--- src/rtl/testpattern_pkg.sv ---
// Shared colour-bar definitions for the testpattern generator and checker.
// One field mapping keeps both ends agreeing on the column/row boundaries.
package testpattern_pkg;

    typedef enum logic [2:0] {
        RED,
        GREEN,
        BLUE,
        MAGENTA,
        CYAN,
        WHITE
    } field_t;

    typedef enum logic {
        WAIT_SOF,
        CHECK
    } state_t;

    // Boundaries are inclusive on the left/top field.
    function automatic field_t field_of(
        input int h,
        input int v,
        input int hpix,
        input int vpix
    );
        field_t f;
        if (v <= vpix / 2) begin
            if (h <= hpix / 3)
                f = RED;
            else if (h <= hpix * 2 / 3)
                f = GREEN;
            else
                f = BLUE;
        end else begin
            if (h <= hpix / 3)
                f = MAGENTA;
            else if (h <= hpix * 2 / 3)
                f = CYAN;
            else
                f = WHITE;
        end
        return f;
    endfunction

endpackage

--- src/rtl/testpattern.sv ---
// Colour-bar pattern source: maps a pixel coordinate to its packed
// {red, green, blue} value with each channel fully on or fully off.
module testpattern
    import testpattern_pkg::*;
#(
    parameter int RED_BITS   = 5,
    parameter int GREEN_BITS = 6,
    parameter int BLUE_BITS  = 5,
    parameter int PIXEL_BITS = RED_BITS + GREEN_BITS + BLUE_BITS,
    parameter int HPIX       = 1920,
    parameter int VPIX       = 1080,
    parameter int HCTR_BITS  = $clog2(HPIX),
    parameter int VCTR_BITS  = $clog2(VPIX)
) (
    input  logic [HCTR_BITS-1:0]  h,
    input  logic [VCTR_BITS-1:0]  v,
    output logic [PIXEL_BITS-1:0] pixel
);

    field_t fld;
    logic [RED_BITS-1:0]   r;
    logic [GREEN_BITS-1:0] g;
    logic [BLUE_BITS-1:0]  b;

    always_comb begin
        fld = field_of(int'(h), int'(v), HPIX, VPIX);
        r = '0;
        g = '0;
        b = '0;
        case (fld)
            RED:     r = '1;
            GREEN:   g = '1;
            BLUE:    b = '1;
            MAGENTA: begin
                r = '1;
                b = '1;
            end
            CYAN:    begin
                g = '1;
                b = '1;
            end
            WHITE:   begin
                r = '1;
                g = '1;
                b = '1;
            end
            default: ;
        endcase
    end

    assign pixel = {r, g, b};

endmodule

--- config.mk ---
export PLATFORM = asap7
export DESIGN_NAME = testpattern
export DESIGN_NICKNAME = d
export VERILOG_FILES = /design/src/rtl/testpattern_pkg.sv /design/src/rtl/testpattern.sv
export SDC_FILE = /design/constraint.sdc
export NUM_CORES = 1
export LEC_CHECK = 0
export CORE_AREA = 1 1 5.1 5.3
export CORNER = BC
export DETAILED_ROUTE_END_ITERATION = 10
export DIE_AREA = 0 0 6.1 6.3
export DONT_BUFFER_PORTS = 1
export PLACE_DENSITY_LB_ADDON = 0.05
export SYNTH_ARGS = -nofsm -noshare
export SYNTH_HDL_FRONTEND = slang
export SYNTH_SLANG_ARGS = --single-unit
--- constraint.sdc ---
# times in ps, capacitances in fF
create_clock -name vclk -period 190
set_input_delay 28.5 -clock vclk [all_inputs]
set_output_delay 28.5 -clock vclk [all_outputs]
set_load 3 [all_outputs]
# Word level (Yosys, flattened, before mapping)
# Cells that the tools add are included.
# totals
reg_bits	0
input_bits	22
out_inout_bits	16
# classes
n_lt_le_gt_ge	3
eq_ne	5
n_mux	8
reduce_logical	4
# ops
operator	n
<= comparator 11 x 10 -> 1 bit, second input constant	2
<= comparator 11 bit, second input constant	1
two-way mux 5 bit	2
equality test 3 x 2 -> 1 bit, second input constant	2
equality test 3 bit, second input constant	2
two-way mux 3 bit	2
two-way mux 6 bit	1
OR reduction 3 bit	2
two-way mux 2 bit	2
OR reduction 4 bit	1
equality test 3 x 1 -> 1 bit, second input constant	1
logical NOT 3 bit	1
two-way mux 1 bit	1

# Depth between registers and ports, before layout
# depth
word_depth	7
ltp_mapped	5
ltp_nobuf	4

# Least setup slack after synthesis
# Ideal clock, no wire load.
# synth_path
kind	input to output
startpoint	input h[6]
endpoint	output pixel[10]
arrival_time_ps	153.9
slack_ps	7.6
path_stages	5
n_path_buf	1
path_cell_list	OR4x1 OA21x2 OA211x2 AO221x2 BUFx2
# synth_via
elab_chain_cells	7
elab_cells_between_ends	12
classes_between	2 x order compare; 3 x eq/ne; 6 x mux; 1 x reduce/logical
# synth_lines
element	line	rtl
start, declared	testpattern.sv:15	input logic [HCTR_BITS-1:0] h,
<= comparator 11 bit	testpattern_pkg.sv:30, testpattern_pkg.sv:37	
two-way mux 1 bit / two-way mux 2 bit (equally long branches)	testpattern_pkg.sv:37, testpattern_pkg.sv:30	
two-way mux 3 bit / two-way mux 2 bit (equally long branches)	testpattern_pkg.sv:35, testpattern_pkg.sv:28	
two-way mux 3 bit (*)	testpattern_pkg.sv:27	if (v <= vpix / 2) begin
equality test 3 bit / equality test 3 x 1 -> 1 bit (equally long branches)	testpattern.sv:30	case (fld)
OR reduction 3 bit (no line) (*)	-	
two-way mux 6 bit (*)	testpattern.sv:30	
end, declared	testpattern.sv:17	output logic [PIXEL_BITS-1:0] pixel
# Mark *: on every way between the ends. The rest lies on a longest branch, timed or not.

# Final worst setup path
# layout_path
startpoint	input h[6]
endpoint	output pixel[6]
# The elaborated chain is that of the path after synthesis.

==> flow_summary.toml <==
[route]
wl_per_cell_um = 1.38
via_per_inst = 4.60
ant_nets = 0
first_pass_iters = 2
drt_iter0_drc = 4
wl_m3_um = 21
vias = 230
wl_m2_um = 16
drc = 0
wl_m4_um = 15
routed_wirelength_um = 69

[final_layout]
n_clock_buffer = 0
fin_nets = 44
ff_latch_area_um2 = 0
fill_cells = 77
final_common_cell = "OR4x1"
syn_to_final_growth_pct = 5.75
final_cell_area_um2 = 2.95
n_antenna_cell = 0
seq_cells = 0
drive_gt1_share_pct = 35.0
final_cell_mix = "OR4x1 (3), INVx1 (2)"
finalCoreUtilization_pct = 18.0
final_cells = 50

[floorplan]
die_height_um = 6.30
ios = 38
die_area_um2 = 38.4
die_w_um = 6.10
start_util_pct = 17.0
row_count = 15
core_um2 = 16.4

[logic_synthesis]
synthCells = 31
synth_area_per_cell_um2 = 0.0898
synth_compound_area_share_pct = 32.5
synth-xor-area-share_pct = 0
synth_warnings = 1
yosysTopAreaCell = "BUFx2"
netlist.area_leader.share_pct = 34.0
synthesis.nets = 53
netlist_top_cells_area = "BUFx2 (34%), OR4x1 (11%), AOI211x1 (6.3%)"
synth_comb_area_leader = "buffers and inverters"
synth_simple_gate_area_share_pct = 30.4
synth_cell_type_count = 16
syn_area_um2 = 2.79
synth_fa_ha_area_share_pct = 0
seq_area_frac_synth_pct = 0

[global_routing]
grt_pass1_wl_um = 101
globalRouteOverflowTotal = 0
grt_pass1_vias = 257
grt_max_degree = 7
track_usage_pct = 2.06

[place]
port_buffers = 0
gp_congestion = 0.525
post-dp-hpwl_um = 66.3
dp.cells = 50
place_ws_ps = 8.85
place_area_um2 = 2.95

[sta]
hold_viol = 0
post-route-period-util_pct = 95.4
setup_viol = 0
rsz0062_at_grt = "no"
fmax_mhz = 5520
min_period_ps = 181
setup_tns_ps = 0
max_slew.worst_pin.slew_ps = 64.0
maxSlewViolCount = 0
worst_slack_ps = 8.73
maxSlewHeadroom_pct = 80.0

[power_and_ir_drop]
p_clk_share_pct = 0
power.switching_w = 0.0000160
p_int_w = 0.00000731
peakVddDrop_mv = 1.00
swShare_pct = 68.6
cellLeakagePower_nw = 1.32
p_seq_share_pct = 0
power_density_nw_per_um2 = 7900
combPwrFrac_pct = 100.0

[setup_path]
cp-start-kind = "input pin"
worstSetupEndpointType = "output port"
worstPathRequired_ps = 162
setup.worst_path.class = "input pin to output port"
crit_fanout = 6
crit_arrival_ps = 153

[clock_network]
hold_buffers = 0
ctsResizeCount = 0
cts_setup_buffers = 0

[worst_hold_path]
hp-class = "input pin to output port"

[flow_run]
cap_viol_max_count = 0

[status]
status = "finished, final reports clean"
## final cells by class
class	instances	area [um2]	area share, %
Inverter	2	0.0875	2.97
Timing Repair Buffer	2	0.233	7.92
Tap cell	30	0.875	29.7
Multi-Input combinational cell	16	1.75	59.4
## layer usage
metal / track usage, % / vias up / share of wire [%]
M6: 0 / 0 / 0
M5: 2.29 / 0 / 23
M2: 2.75 / 95 / 23
M7: 0 / - / 0
M1: - / 78 / -
M3: 3.09 / 40 / 30
M4: 2.41 / 17 / 22
## cell families (layout without fill, tap and decap cells)
family                 count (synthesis)  count (layout)
buffers and inverters                 15               4
and+or+nand+nor                        9               9
AOI/OAI and AO/OA                      7               7
## cell usage after synthesis, drive strengths merged (2+ instances only)
| cell | instances |
|---|---|
| OR4 | 3 |
| INV | 2 |
| BUF | 13 |
| AO221 | 2 |
## power groups by stage
| stage | clock network (W) | registers (W) | logic [W] |
|---|---|---|---|
| after detailed placement | 0 | 0 | 0.0000235 |
| after floorplan | 0 | 0 | 0.0000290 |
| after global placement | 0 | 0 | 0.0000234 |
| after global routing | 0 | 0 | 0.0000243 |
| after CTS | 0 | 0 | 0.0000235 |
| final | 0 | 0 | 0.0000233 |
## path summary, 6_finish.rpt
| kind | start | endpoint | cells past startpoint |
|---|---|---|---|
| min | h[10] | pixel[2] | 2 |
| max | h[6] | pixel[6] | 4 |
## worst max-delay path, cell delays in order
cell	delay, ps
OR4x1	30
OA21x2	18
OA211x2	23
AO221x2	50
## stage by stage
step	hold WS (ps)	total power, W
after floorplan	79.9	0.0000290
after global placement	94.2	0.0000234
after detailed placement	94.3	0.0000235
after CTS	94.3	0.0000235
after global routing	95.6	0.0000243
final	94.1	0.0000233
No activity file was read; power rests on OpenSTA's default activity.
